## config.mk

```make
export PLATFORM = asap7
export DESIGN_NAME = dly_tap_calib_ctrl
export DESIGN_NICKNAME = d
export VERILOG_FILES = /design/src/rtl/dly_calib_pkg.sv /design/src/rtl/dly_majority_cnt.sv /design/src/rtl/dly_tap_calib_ctrl.sv
export SDC_FILE = /design/constraint.sdc
export NUM_CORES = 1
export LEC_CHECK = 0
export BUFFER_PORTS_ARGS = -buffer_cell BUFx2_ASAP7_75t_R
export CORE_UTILIZATION = 30
export CORNER = BC
export CTS_CLUSTER_DIAMETER = 25
export DETAILED_ROUTE_END_ITERATION = 8
export HOLD_SLACK_MARGIN = 3.0
export MAX_ROUTING_LAYER = M5
export SETUP_SLACK_MARGIN = 5.0
export SLEW_MARGIN = 20
export SYNTH_ARGS = -nofsm -noshare
export SYNTH_HDL_FRONTEND = slang
export SYNTH_SLANG_ARGS = --single-unit
```

## constraint.sdc

```tcl
# times in ps, capacitances in fF
create_clock -name clk -period 236 [get_ports clk]
set_input_delay 23.6 -clock clk [delete_from_list [all_inputs] [get_ports clk]]
set_output_delay 23.6 -clock clk [all_outputs]
set_load 10 [all_outputs]
```

## src/rtl/dly_calib_pkg.sv

```systemverilog
// Shared types and defaults for the delay-line tap calibration sequencer.
// Holds the FSM state encoding and the default NTAP/SETTLE/SAMPLES values.
package dly_calib_pkg;

    typedef enum logic [1:0] {
        ST_IDLE   = 2'd0,
        ST_SETTLE = 2'd1,
        ST_SAMPLE = 2'd2,
        ST_EVAL   = 2'd3
    } state_t;

    localparam int NTAP_DEF    = 16;
    localparam int SETTLE_DEF  = 8;
    localparam int SAMPLES_DEF = 64;

endpackage

```

## src/rtl/dly_majority_cnt.sv

```systemverilog
// Per-tap majority vote: counts pd_in ones over SAMPLES enabled cycles.
// Ports: clk, rstn, clr (zero counters), en (take a sample), pd_in,
//        last (final sample this cycle), hi (2*ones >= SAMPLES).
module dly_majority_cnt
    import dly_calib_pkg::*;
#(
    parameter int SAMPLES = SAMPLES_DEF
) (
    input  logic clk,
    input  logic rstn,
    input  logic clr,
    input  logic en,
    input  logic pd_in,
    output logic last,
    output logic hi
);

    localparam int CNTW = $clog2(SAMPLES + 1);

    logic [CNTW-1:0] ones;
    logic [CNTW-1:0] scnt;

    always_ff @(posedge clk or negedge rstn) begin
        if (!rstn) begin
            ones <= '0;
            scnt <= '0;
        end else if (clr) begin
            ones <= '0;
            scnt <= '0;
        end else if (en) begin
            ones <= ones + CNTW'(pd_in);
            scnt <= scnt + CNTW'(1);
        end
    end

    assign last = en && (scnt == CNTW'(SAMPLES - 1));

    // Doubling avoids a divide; an exact half counts as high.
    assign hi = {ones, 1'b0} >= (CNTW + 1)'(SAMPLES);

endmodule

```

## src/rtl/dly_tap_calib_ctrl.sv

```systemverilog
// Calibration sequencer: sweeps delay-line taps, votes pd_in per tap and
// locks on the first low->high transition. Ports: clk, rstn, start, pd_in,
// force_en, force_tap -> tap_sel, busy, done, locked, lock_tap, err.
module dly_tap_calib_ctrl
    import dly_calib_pkg::*;
#(
    parameter int NTAP    = NTAP_DEF,
    parameter int SETTLE  = SETTLE_DEF,
    parameter int SAMPLES = SAMPLES_DEF,
    localparam int TAPW   = $clog2(NTAP)
) (
    input  logic            clk,
    input  logic            rstn,
    input  logic            start,
    input  logic            pd_in,
    input  logic            force_en,
    input  logic [TAPW-1:0] force_tap,
    output logic [TAPW-1:0] tap_sel,
    output logic            busy,
    output logic            done,
    output logic            locked,
    output logic [TAPW-1:0] lock_tap,
    output logic            err
);

    localparam int SW = $clog2(SETTLE + 1);

    state_t          state;
    logic [SW-1:0]   scnt;
    logic            prev_hi;
    logic            force_q;
    logic            m_last;
    logic            m_hi;

    dly_majority_cnt #(
        .SAMPLES (SAMPLES)
    ) u_maj (
        .clk   (clk),
        .rstn  (rstn),
        .clr   (state == ST_SETTLE),
        .en    (state == ST_SAMPLE),
        .pd_in (pd_in),
        .last  (m_last),
        .hi    (m_hi)
    );

    always_ff @(posedge clk or negedge rstn) begin
        if (!rstn) begin
            state    <= ST_IDLE;
            scnt     <= '0;
            prev_hi  <= 1'b0;
            force_q  <= 1'b0;
            tap_sel  <= '0;
            busy     <= 1'b0;
            done     <= 1'b0;
            locked   <= 1'b0;
            lock_tap <= '0;
            err      <= 1'b0;
        end else begin
            done    <= 1'b0;
            force_q <= force_en;
            if (force_en) begin
                // Manual override wins over everything, aborting a sweep.
                tap_sel <= force_tap;
                if (state != ST_IDLE) begin
                    state  <= ST_IDLE;
                    busy   <= 1'b0;
                    locked <= 1'b0;
                    err    <= 1'b0;
                end
            end else if (force_q) begin
                tap_sel <= locked ? lock_tap : '0;
            end else begin
                unique case (state)
                    ST_IDLE: begin
                        if (start) begin
                            tap_sel <= '0;
                            locked  <= 1'b0;
                            err     <= 1'b0;
                            prev_hi <= 1'b0;
                            scnt    <= '0;
                            busy    <= 1'b1;
                            state   <= ST_SETTLE;
                        end
                    end
                    ST_SETTLE: begin
                        if (scnt == SW'(SETTLE - 1)) begin
                            scnt  <= '0;
                            state <= ST_SAMPLE;
                        end else begin
                            scnt <= scnt + SW'(1);
                        end
                    end
                    ST_SAMPLE: begin
                        if (m_last) state <= ST_EVAL;
                    end
                    ST_EVAL: begin
                        // Tap 0 has no preceding low, so it never locks.
                        if (m_hi && !prev_hi && tap_sel != '0) begin
                            lock_tap <= tap_sel;
                            locked   <= 1'b1;
                            done     <= 1'b1;
                            busy     <= 1'b0;
                            state    <= ST_IDLE;
                        end else if (tap_sel == TAPW'(NTAP - 1)) begin
                            err     <= 1'b1;
                            tap_sel <= '0;
                            done    <= 1'b1;
                            busy    <= 1'b0;
                            state   <= ST_IDLE;
                        end else begin
                            prev_hi <= m_hi;
                            tap_sel <= tap_sel + TAPW'(1);
                            scnt    <= '0;
                            state   <= ST_SETTLE;
                        end
                    end
                    default: state <= ST_IDLE;
                endcase
            end
        end
    end

endmodule

```

Yosys cells after proc, flatten, opt, wreduce, memory -nomap -nowiden
Cells that the tools add are included.
{ "op_classes": {"addsub": 4, "n_mul": 0, "n_div": 0, "magnitude_cmp": 1, "eq_ne": 20, "shifts": 0, "n_mux": 49, "n_bitwise": 2, "n_reduce_logical": 20} }
{ "ops": {"columns": ["op", "n"], "rows": [
  ["4-bit two-way mux", 9],
  ["7-bit two-way mux", 4],
  ["1-bit two-way mux", 23],
  ["3-bit != test (second input constant)", 6],
  ["6-bit AND reduction", 3],
  ["5-bit AND reduction", 3],
  ["2-bit two-way mux", 6],
  ["4-bit != test (second input constant)", 3],
  ["4-bit one-hot mux with 3 select lines", 1],
  ["4-bit by 1-bit adder with 4-bit output (second input constant)", 2],
  ["8-bit by 7-bit >= comparator with 1-bit output (second input constant)", 1],
  ["2-bit != test (second input constant)", 4],
  ["1-bit one-hot mux with 2 select lines", 4],
  ["2-bit one-hot mux with 4 select lines", 1],
  ["4-bit one-hot mux with 2 select lines", 1],
  ["4-bit nonzero test", 2],
  ["7-bit by 1-bit adder with 7-bit output", 1],
  ["7-bit by 1-bit adder with 7-bit output (second input constant)", 1],
  ["7-bit by 6-bit == test with 1-bit output (second input constant)", 1],
  ["2-bit nonzero test", 3],
  ["3-bit nonzero test", 2],
  ["2-bit == test (second input constant)", 2],
  ["4-bit by 3-bit == test with 1-bit output (second input constant)", 1],
  ["4-bit == test (second input constant)", 1],
  ["other kinds (8)", 11]
]} }
{ "word_totals": {"register_bits": 34, "latch_bits": 0, "ram_bits": 0, "mem_bits_ro": 0, "in_bits": 9, "output_inout_bits": 12, "elab_cells": 108, "memories": 0} }

Logic depth before layout (Yosys ltp)
Gate-level depths: netlist of the first run.
{ "logic_depth": {"depth_word": 7, "mapped_depth": 7, "mapped_depth_nobuf": 5} }

Modules after synthesis
Synthesis of the first run repeated with hierarchy kept, for this count alone.
{ "unflattened": {"cells_unflattened": 225, "area_unflattened_um2": 32.484} }
{ "by_module_without_submodules": {"columns": ["module", "n_inst", "cells_per_inst", "area_each_um2", "seq_area_each_um2"], "rows": [
  ["dly_tap_calib_ctrl", 1, 146, 19.625, 7.582],
  ["dly_majority_cnt", 1, 79, 12.860, 5.307]
]} }

Least setup slack after synthesis of the first run
OpenSTA, ideal clock, no wires.
{ "synth_path": {"path_kind": "reg-to-reg", "from": "reg u_maj.scnt[0]", "to": "reg state[0]", "setup_ps": 5.9, "t_arrival_ps": 184.6, "required_time_ps": 230.1, "setup_slack_ps": 45.5, "stages_incl_launch_ff": 6, "path_buffers": 0, "period_less_slack_ps": 190.5, "cell_sequence": "DFFASRHQNx1 > OR3x1 > OR5x1 > AO21x1 > OR4x1 > OA211x2"} }
{ "synth_between": {"elab_chain_cells": 4} }
{ "synth_rtl": {"columns": ["element", "line_no", "text"], "rows": [
  ["start, declared", "dly_majority_cnt.sv:21", "logic [CNTW-1:0] scnt;"],
  ["start signal, assigned", "dly_majority_cnt.sv:32", "scnt <= scnt + CNTW'(1);"],
  ["7-bit by 6-bit == test with 1-bit output", "dly_majority_cnt.sv:36", "assign last = en && (scnt == CNTW'(SAMPLES - 1));"],
  ["1-bit logical AND", "dly_majority_cnt.sv:36", null],
  ["3-bit != test (no line)", null, null],
  ["5-bit AND reduction (no line)", null, null],
  ["end signal, assigned", "dly_tap_calib_ctrl.sv:49", "state <= ST_IDLE;"],
  ["end signal, assigned", "dly_tap_calib_ctrl.sv:66", "state <= ST_IDLE;"],
  ["end signal, assigned", "dly_tap_calib_ctrl.sv:83", "state <= ST_SETTLE;"],
  ["end, declared", "dly_tap_calib_ctrl.sv:28", "state_t state;"]
]} }
Every way passes these cells.
A chain may end at the register's enable or synchronous reset.

Final worst setup path of the first run
{ "layout_path": {"from": "reg state[1]", "to": "reg tap_sel[1]"} }
{ "layout_between": {"elab_chain_cells": 4, "elab_cells_between_ends": 9, "cone_classes": "3 x eq/ne; 3 x mux; 3 x reduce/logical"} }
{ "layout_rtl": {"columns": ["element", "line_no", "text"], "rows": [
  ["2-bit == test / 2-bit zero test (equally long branches)", "dly_tap_calib_ctrl.sv:74", "unique case (state)"],
  ["4-bit one-hot mux with 2 select lines", "dly_tap_calib_ctrl.sv:74", null],
  ["4-bit two-way mux", "dly_tap_calib_ctrl.sv:71", "end else if (force_q) begin"],
  ["4-bit two-way mux", "dly_tap_calib_ctrl.sv:62", "if (force_en) begin"],
  ["end signal, assigned", "dly_tap_calib_ctrl.sv:64", "tap_sel <= force_tap;"],
  ["end signal, assigned", "dly_tap_calib_ctrl.sv:72", "tap_sel <= locked ? lock_tap : '0;"],
  ["end signal, assigned", "dly_tap_calib_ctrl.sv:113", "tap_sel <= tap_sel + TAPW'(1);"],
  ["end, declared", "dly_tap_calib_ctrl.sv:18", "output logic [TAPW-1:0] tap_sel,"]
]} }
Several ways; a longest one is shown, not always the timed one.

==> flow_metrics.tcl, run 1 <==
set metrics [dict create \
    cp_common_cell "AO21x2" \
    cts.sinks 34 \
    overflow 0 \
    switching_share 0.4309 \
    fin_util 0.3700 \
    cts_buffers 5 \
    root_buffer "BUFx2" \
    yosysWarnings 1 \
    yosysUniqueCellTypes 32 \
    fp.dieH_um 12.02 \
    postCtsSetupRepairBufs 0 \
    layout.cells.non_filler 362 \
    num_rows 36 \
    clock_skew_ps 3.986 \
    synth_area_sq_um 30.14 \
    cp_slowest_cell "DFFASRHQNx1" \
    die_w_um 12.02 \
    drc 0 \
    coreArea_sq_um 97.10 \
    ant_nets 0 \
    cp_max_fo 13 \
    p_switching_mw 0.3780 \
    clk_pin_slew_worst_paths_ps 24 \
    dr.pass1.iters 2 \
    synth-seq-cells 34 \
    crit_type "register to register" \
    grt_max_degree 35 \
    dp_slack_ps 22.71 \
    max_stage_delay_ps 60 \
    grt_pass1_wl_um 954 \
    routed_wl_um 570 \
    place_inst 351 \
    antenna_cells 0 \
    cp.required_ps 261 \
    grt_pass1_vias 2075 \
    grt_setup_unrepaired "false" \
    power_density_nw_per_um2 24420 \
    num_vias 2252 \
    internal_power_mw 0.4991 \
    synth_area_per_cell_sq_um 0.1322 \
    start_kind "register" \
    clock_power_share 0.187 \
    fin_crit_ps 218.5 \
    nNetsFinal 298 \
    arrival_ps 243 \
    fmax_mhz 4577 \
    fin_setup_tns_ps 0 \
    cts_max_path_buffers 2 \
    initial_core_util 0.3104 \
    finalSetupViolCount 0 \
    die_area_sq_um 144.5 \
    grtUsageTotal 0.06460 \
    design_area_sq_um 35.93 \
    maxCapViolations 0 \
    numPortBuffers 20 \
    vdd_drop_max_mv 4.860 \
    p_comb_frac 0.485 \
    dp_hpwl_um 425 \
    area_growth_pct 19.21 \
    setup_slack_ps 17.53 \
    period_share 0.9257 \
    io_pins 21 \
    avgRoutedWirePerCell_um 1.575 \
    clk-insertion-delay-late_ps 39 \
    dpl_cell_area_sq_um 34.80 \
    gp_congestion 0.5331 \
    slew_headroom 0.6422 \
    path_cells "OR3x2 > OR4x1 > AO21x2 > NAND2x1 > AO21x2" \
    seqPwrFrac 0.328 \
    hold_viol 0 \
    htreeDepth 2 \
    min_path_type "input port to register" \
    detail_route.vias_per_cell 6.221 \
    status "completed" \
    tightest_slew_ps 114.5 \
    drive_gt1_frac 0.2759 \
    slew_violations 0 \
    ys_seq_area_frac 0.4277 \
    cts_tree "built" \
    leakagePower_nw 17.63 \
    cp-end-kind "register" \
    synth_cells 228 \
    drt_iter0_drc 52 \
]
[what timing repair did]
action / 4_1_cts / 5_1_grt
hold buffers: 3 / 0
endpoints found under the hold margin: 8 / 0
gates resized for setup: 0 / 0
[per-stage QoR]
step | hold WS (ps) | total power, mW
global placement | 37.45 | 0.7130
floorplan | 6.697 | 0.6673
global route | 3.479 | 0.9100
CTS | 4.621 | 0.8782
detailed placement | 38.12 | 0.7148
finish | 6.894 | 0.8771
[placed cells by master (no fill, tap or decap), types with 7 or more instances in the layout]
master,count
AND3x1,11
OAI21x1,7
BUFx3,8
OA211x2,10
INVx1,40
AO21x1,22
DFFASRHQNx1,34
OA21x2,12
OR3x1,11
NAND2x1,14
BUFx2,28
AOI21x1,7
TIEHIx1,34
[power by group through the flow]
stage	combinational (mW)	sequential, mW	clock, mW
CTS	0.425	0.287	0.166
finish	0.425	0.287	0.164
global placement	0.421	0.292	0
floorplan	0.386	0.281	0
detailed placement	0.422	0.293	0
global route	0.445	0.292	0.173
[synth_stat cells]
cell type / n / area (sq um)
OAI22x1: 2 / 0.2916
OR2x2: 4 / 0.3499
BUFx6f: 4 / 0.5832
OA211x2: 10 / 1.166
INVx2: 2 / 0.1166
AOI22x1: 1 / 0.1458
NAND2x1: 14 / 1.225
OA22x2: 1 / 0.1458
OR4x1: 6 / 0.6124
OA21x2: 12 / 1.225
OR5x1: 2 / 0.2333
AND4x1: 6 / 0.6124
AOI21x1: 7 / 0.8165
NOR3x1: 1 / 0.1604
AO32x1: 5 / 0.5832
OR3x2: 1 / 0.1021
AND5x1: 1 / 0.1166
OR3x1: 11 / 0.9623
OAI21x1: 7 / 0.8165
AND2x2: 4 / 0.3499
BUFx3: 1 / 0.08748
AND3x1: 11 / 0.9623
XOR2x2: 2 / 0.3208
NOR2x1: 6 / 0.5249
AO21x2: 2 / 0.2041
AO21x1: 22 / 1.925
BUFx2: 5 / 0.3645
INVx1: 40 / 1.750
TIEHIx1: 1 / 0.04374
OR4x2: 2 / 0.2333
DFFASRHQNx1: 34 / 12.89
OA31x2: 1 / 0.2187
[layer usage]
metal | global-route usage | vias to the layer above | wire length (um)
M5 | 0.01852 | 0 | 19
M3 | 0.09513 | 88 | 277
M1 | - | 874 | -
M2 | 0.1178 | 1266 | 246
M4 | 0.01140 | 24 | 26
M7 | - | - | 0
M6 | - | 0 | 0
[cell families (layout without fill, tap and decap cells)]
logic type / count (synthesis) / in the layout / share of synthesized area
AOI/OAI and AO/OA: 70 / 70 / 0.2501
xor gates and xnor gates: 2 / 2 / 0.01064
buffers and inverters: 52 / 81 / 0.09627
DFF: 34 / 34 / 0.4277
other: 1 / 34 / 0.001451
and+or+nand+nor: 69 / 69 / 0.2138
[path summary, 6_finish.rpt]
path,start,end,slack [ps],cells after the start
min reg2reg,scnt[3],scnt[3],38,1
min in group asynchronous,rstn,force_q,8,2
max,state[1],tap_sel[1],18,5
min,force_en,force_q,7,2
max reg2reg,state[1],tap_sel[1],18,5
max in group asynchronous,rstn,done,198,2
[critical path: cells and delay by family, from the launching register on]
kind	cells	cell delay, ps
flip-flops	1	60
AO/OA/AOI/OAI	2	53
AND/OR/NAND/NOR	3	89
[cell type report]
type | count | area (sq um)
fill | 513 | 61.18
multi-input combinational | 141 | 14.30
sequential | 34 | 12.89
timing repair buffer | 31 | 2.377
tap | 72 | 2.100
inverter | 42 | 1.866
tie | 34 | 1.487
clock buffer | 7 | 0.8311
clock inverter | 1 | 0.07290
[flip-flops by register name, indices dropped and copies added, names as in the netlist]
register,cells
u_maj.ones,7
u_maj.scnt,7
lock_tap,4
scnt,4
tap_sel,4
state,2
busy,1
done,1
err,1
force_q,1
locked,1
prev_hi,1
Power figures use the tool's default switching activity.
==> run 2: changes to the inputs <==
--- a/config.mk
+++ b/config.mk
@@ -5,6 +5,7 @@
 export SDC_FILE = /design/constraint.sdc
 export NUM_CORES = 1
 export LEC_CHECK = 0
+export ABC_AREA = 1
 export BUFFER_PORTS_ARGS = -buffer_cell BUFx2_ASAP7_75t_R
 export CORE_UTILIZATION = 30
 export CORNER = BC
==> run 2 against run 1 <==
Hold slack got worse by 3.1 ps. Largest power group unchanged. Register-to-register slack better by 18 ps. Largest cell class unchanged. Critical path depth up 2. Sequential share of layout area is 1.9 points lower. Sequential power fell by 9.1%.
==> flow_metrics.tcl, run 2 <==
set metrics [dict create \
    period_share 0.8511 \
    p_comb_frac 0.530 \
    internal_power_mw 0.4010 \
    seqPwrFrac 0.333 \
    yosys_most_used_dff "DFFASRHQNx1" \
    routed_wl_um 544 \
    detail_route.vias_per_cell 5.565 \
    drt_iter0_drc 35 \
    synth_cells 242 \
    nNetsFinal 312 \
    coreArea_sq_um 106.4 \
    wl_m4_um 29 \
    cp.required_ps 262 \
    seq_area_sq_um 12.89 \
    grtUsageTotal 0.05967 \
    dr.pass1.iters 2 \
    start_kind "register" \
    initial_core_util 0.3062 \
    min_path_type "input port to async pin" \
    gp_congestion 0.5514 \
    slew_violations 0 \
    layout.cells.non_filler 379 \
    final_cell_mix "38 x INVx1, 34 x DFFASRHQNx1, 34 x TIEHIx1, 29 x NAND2x1, 29 x BUFx2" \
    overflow 0 \
    die_w_um 12.42 \
    power_mw 0.7825 \
    place_inst 370 \
    yosys-top-cells-count "38 x INVx1, 34 x DFFASRHQNx1, 29 x NAND2x1" \
    avgRoutedWirePerCell_um 1.435 \
    fp.dieH_um 12.42 \
    synth_area_per_cell_sq_um 0.1346 \
    synth_area_sq_um 32.57 \
    cp-end-kind "register" \
    cts_buffers 5 \
    p_switching_mw 0.3815 \
    leakagePower_nw 17.73 \
    fmax_mhz 4979 \
    cts_resized 0 \
    arrival_ps 227 \
    dp_hpwl_um 418.2 \
    finalSetupViolCount 0 \
    switching_share 0.4875 \
    yosysUniqueCellTypes 27 \
    clock_skew_ps 2.736 \
    synth-seq-cells 34 \
    power_density_nw_per_um2 20610 \
    wl_m3_um 261 \
    cp_max_fo 11 \
    ys_seq_area_frac 0.3957 \
    max_stage_delay_ps 66 \
    ys_top_cells_by_area "DFFASRHQNx1 40%, NAND2x1 7.8%, OAI21x1 7.2%" \
    grt_max_degree 35 \
    cts_max_path_buffers 2 \
    r2r_end "tap_sel[2]" \
    yosysWarnings 1 \
    io_pins 21 \
    slew_headroom 0.6327 \
    r2r-start "tap_sel[1]" \
    r2r_cells 7 \
    crit_type "register to register" \
    multi_input_area_sq_um 16.61 \
    synth_top_cell_area_share 0.3957 \
    clk_pin_slew_worst_paths_ps 22 \
    grt_pass1_vias 1981 \
    path_cells "NAND2x2 > NOR2x2 > NOR2x2 > NAND2x2 > NAND2x2 > NOR2x1 > AOI21x1" \
    vdd_drop_max_mv 4.186 \
    layout_commonest_cell "INVx1" \
    cts.sinks 34 \
    cts_tree "built" \
    num_vias 2109 \
    grt_pass1_wl_um 911 \
    yosysMostFrequentCell "INVx1" \
    r2r_slack_ps 35 \
    fin_setup_tns_ps 0 \
    tightest_slew_ps 117.5 \
    grt_setup_unrepaired "false" \
    hold_viol 0 \
    root_buffer "BUFx2" \
    cp_slowest_cell "DFFASRHQNx1" \
    fin_crit_ps 200.9 \
    drc 0 \
    status "completed" \
    htreeDepth 2 \
    reg_top3 "u_maj.ones: 7 flops, u_maj.scnt: 7 flops" \
    numPortBuffers 20 \
    antenna_cells 0 \
    yosysTopAreaCell "DFFASRHQNx1" \
    maxCapViolations 0 \
    die_area_sq_um 154.2 \
    num_rows 38 \
    clk-insertion-delay-late_ps 37 \
    wl_m2_um 243 \
    cp_common_cell "NAND2x2" \
    ant_nets 0 \
    clock_power_share 0.137 \
    drive_gt1_frac 0.2739 \
    fillCellCount 543 \
    async_reset_ff_frac 1.000 \
    area_growth_pct 16.56 \
]
## run 2: changes by cell type in the layout (fill, tap and decap cells not counted), sizes merged, moves of 5 or more
cell / change
NOR2: +23
OR3: -12
AO21: -9
NAND2: +22
AND3: -5
NAND3: +5
OAI21: +13
AND4: -6
OA211: -10
OR4: -7
## run 2: cell type report
class	instances	share of cell area
multi-input cells	154	0.4374
flip-flops and latches	34	0.3395
inverters	47	0.05837
well taps	76	0.05837
repair buffers	27	0.05376
tie cells	34	0.03917
clock buffers	7	0.01344
## run 2: stage by stage
stage,util,instance area [sq um],setup WS [ps],hold WS [ps]
after floorplan,-,34.02,55.31,6.697
after global placement,0.3507,37.31,40.02,39.14
after detailed placement,0.3507,37.31,37.05,39.27
after CTS,0.3569,37.97,35.29,5.394
after global routing,0.3569,37.97,26.55,5.200
final,0.3569,37.97,35.14,3.774
## run 2: cell families after synthesis
kind of cell	synth area share
AO/OA/AOI/OAI	0.2059
flip-flops	0.3957
buffers and inverters	0.09311
other	0.001343
AND/OR/NAND/NOR	0.2842
XOR/XNOR	0.01970
## run 2: repair_timing
action,in CTS,in global routing
setup buffers,0,0
hold endpoints to repair,2,0
hold buffers,2,0
setup endpoints to repair,0,0
## run 2: worst max-delay path by stage
| stage | startpoint | depth (start not counted) | endpoint | slack (ps) |
|---|---|---|---|---|
| after global routing | tap_sel[1] | 7 | tap_sel[2] | 27 |
| after CTS | tap_sel[1] | 7 | tap_sel[2] | 35 |
| final | tap_sel[1] | 7 | tap_sel[2] | 35 |
| after detailed placement | tap_sel[1] | 7 | tap_sel[2] | 37 |
| after floorplan | tap_sel[1] | 5 | tap_sel[2] | 55 |
| after global placement | tap_sel[1] | 7 | tap_sel[2] | 40 |
## run 2: power groups by stage
stage / Clock, mW / Sequential, mW / Combinational (mW)
2_1_floorplan: 0 / 0.259 / 0.378
3_3_place_gp: 0 / 0.265 / 0.414
3_5_place_dp: 0 / 0.266 / 0.416
4_1_cts: 0.111 / 0.261 / 0.418
5_1_grt: 0.116 / 0.264 / 0.438
6_report: 0.107 / 0.261 / 0.415
## run 2: routing by layer
metal | vias to the layer above | track usage | share of wire
M1 | 847 | - | -
M2 | 1196 | 0.1100 | 0.45
M3 | 54 | 0.08926 | 0.48
M4 | 12 | 0.01447 | 0.053
M5 | 0 | 0.009526 | 0.017
M6 | 0 | - | 0
M7 | - | - | 0
## run 2: critical path, delay by kind of cell (launching register included)
kind / cells / cell delay [ps]
AO/OA/AOI/OAI: 1 / 10
flip-flops: 1 / 66
AND/OR/NAND/NOR: 6 / 110
==> run 3: changes to the inputs <==
--- a/config.mk
+++ b/config.mk
@@ -9,6 +9,7 @@
 export BUFFER_PORTS_ARGS = -buffer_cell BUFx2_ASAP7_75t_R
 export CORE_UTILIZATION = 30
 export CORNER = BC
+export CTS_BUF_LIST = BUFx4_ASAP7_75t_R BUFx8_ASAP7_75t_R
 export CTS_CLUSTER_DIAMETER = 25
 export DETAILED_ROUTE_END_ITERATION = 8
 export HOLD_SLACK_MARGIN = 3.0
==> run 3 against run 2 <==
First-iteration DRC count decreased by 2.9%. Sequential power about the same. Clock power grew 30%. Cell count did not move. Power is 4.1% higher. Register-to-register slack hardly changed. Largest cell class unchanged.
==> flow_metrics.tcl, run 3 (synthesized netlist as in run 2, its figures left out) <==
set metrics [dict create \
    status "completed" \
    max_stage_delay_ps 64 \
    timing.hold.ws_ps 2.037 \
    crit_type "register to register" \
    drive_gt1_frac 0.2739 \
    die_w_um 12.42 \
    path_buf_inv 0 \
    ant_nets 0 \
    final_cell_mix "38 x INVx1, 34 x DFFASRHQNx1, 34 x TIEHIx1, 29 x NAND2x1" \
    fp.dieH_um 12.42 \
    overflow 0 \
    r2r_slack_ps 36 \
    grt_pass1_wl_um 912 \
    die_area_sq_um 154.2 \
    cts_resized 0 \
    detail_route.vias_per_cell 5.562 \
    power_mw 0.8149 \
    setup_slack_ps 35.68 \
    cts.sinks 34 \
    grt_max_degree 35 \
    cp.required_ps 264 \
    dp_slack_ps 37.05 \
    design_area_sq_um 38.17 \
    io_pins 21 \
    tightest_slew_ps 117.5 \
    gp_congestion 0.5514 \
    clock_skew_ps 2.052 \
    cts_buffers 5 \
    switching_share 0.4682 \
    drc 0 \
    reg_top3 "u_maj.ones: 7 flops, u_maj.scnt: 7 flops" \
    vdd_drop_max_mv 4.391 \
    drt_iter0_drc 34 \
    path_cells "NAND2x2 > NOR2x2 > NOR2x2 > NAND2x2 > NAND2x2 > NOR2x1 > AOI21x1" \
    crit_family "simple AND/OR/NAND/NOR gates" \
    antenna_cells 0 \
    nNetsFinal 312 \
    p_comb_frac 0.509 \
    cp_slowest_cell "DFFASRHQNx1" \
    grtUsageTotal 0.05973 \
    cp_common_cell "NAND2x2" \
    dpl_cell_area_sq_um 37.31 \
    arrival_ps 228 \
    htreeDepth 2 \
    cts_tree "built" \
    clk_pin_slew_worst_paths_ps 15 \
    finalSetupViolCount 0 \
    fmax_mhz 4992 \
    avgRoutedWirePerCell_um 1.435 \
    slew_violations 0 \
    clock_power_share 0.170 \
    cts_max_path_buffers 2 \
    cp-end-kind "register" \
    period_share 0.8488 \
    cp_max_fo 11 \
    numPortBuffers 20 \
    num_rows 38 \
    routed_wl_um 544 \
    maxCapViolations 0 \
    dp_hpwl_um 418.2 \
    coreArea_sq_um 106.4 \
    clk-insertion-delay-late_ps 40 \
    slew_headroom 0.6327 \
    grt_pass1_vias 1980 \
    power_density_nw_per_um2 21350 \
    hold_viol 0 \
    layout_commonest_cell "INVx1" \
    min_path_type "input port to async pin" \
    internal_power_mw 0.4333 \
    area_growth_pct 17.19 \
    dr.pass1.iters 2 \
    root_buffer "BUFx4" \
    num_vias 2108 \
    fin_setup_tns_ps 0 \
    p_switching_mw 0.3816 \
    grt_setup_unrepaired "false" \
    seqPwrFrac 0.321 \
    fin_crit_ps 200.3 \
    leakagePower_nw 17.95 \
    initial_core_util 0.3062 \
    start_kind "register" \
]
-- run 3: changes by cell type in the layout (fill, tap and decap cells not counted) --
cell / change
BUFx2: -7
BUFx4: +7
-- run 3: timing repair --
item / in CTS / in global routing
setup buffers: 0 / 0
hold buffers: 2 / 0
hold endpoints to repair: 2 / 0
-- run 3: worst reg2reg max path: cells and delay by family, from the launching register on --
| kind | cells | stage delay [ps] |
|---|---|---|
| and+or+nand+nor | 6 | 115 |
| DFF | 1 | 64 |
| AOI/OAI and AO/OA | 1 | 10 |
-- run 3: power by group through the flow --
| stage | combinational [mW] | clock (mW) | sequential [mW] |
|---|---|---|---|
| global route | 0.438 | 0.148 | 0.265 |
| finish | 0.415 | 0.139 | 0.262 |
| global placement | 0.414 | 0 | 0.265 |
| detailed placement | 0.416 | 0 | 0.266 |
| CTS | 0.418 | 0.143 | 0.262 |
| floorplan | 0.378 | 0 | 0.259 |
-- run 3: path summary, 6_finish.rpt --
kind / start / to / cells past startpoint
min: rstn / done / 1
max reg2reg: tap_sel[1] / tap_sel[2] / 7
max: tap_sel[1] / tap_sel[2] / 7
min in group clk: force_en / force_q / 2
max in group asynchronous: rstn / u_maj.scnt[4] / 1
min reg2reg: err / err / 1
-- run 3: layout make-up --
class                   count  area, sq um
clock buffers               7       0.7144
fillers                   541        68.21
tie cells                  34        1.487
well taps                  76        2.216
repair buffers             27        2.041
flip-flops and latches     34        12.89
inverters                  47        2.216
multi-input cells         154        16.61
-- run 3: routing by layer --
layer / part of all wire / track usage / wire length (um) / up-vias
M5: 0.017 / 0.009526 / 9 / 0
M7: 0 / - / 0 / -
M4: 0.053 / 0.01447 / 29 / 12
M2: 0.45 / 0.1103 / 243 / 1195
M1: - / - / - / 847
M3: 0.48 / 0.08926 / 261 / 54
M6: 0 / - / 0 / 0
-- run 3: stage by stage --
| stage | util | std cells |
|---|---|---|
| after floorplan | - | 275 |
| after global placement | 0.3507 | 370 |
| after detailed placement | 0.3507 | 370 |
| after CTS | 0.3588 | 379 |
| after global routing | 0.3588 | 379 |
| final | 0.3588 | 379 |
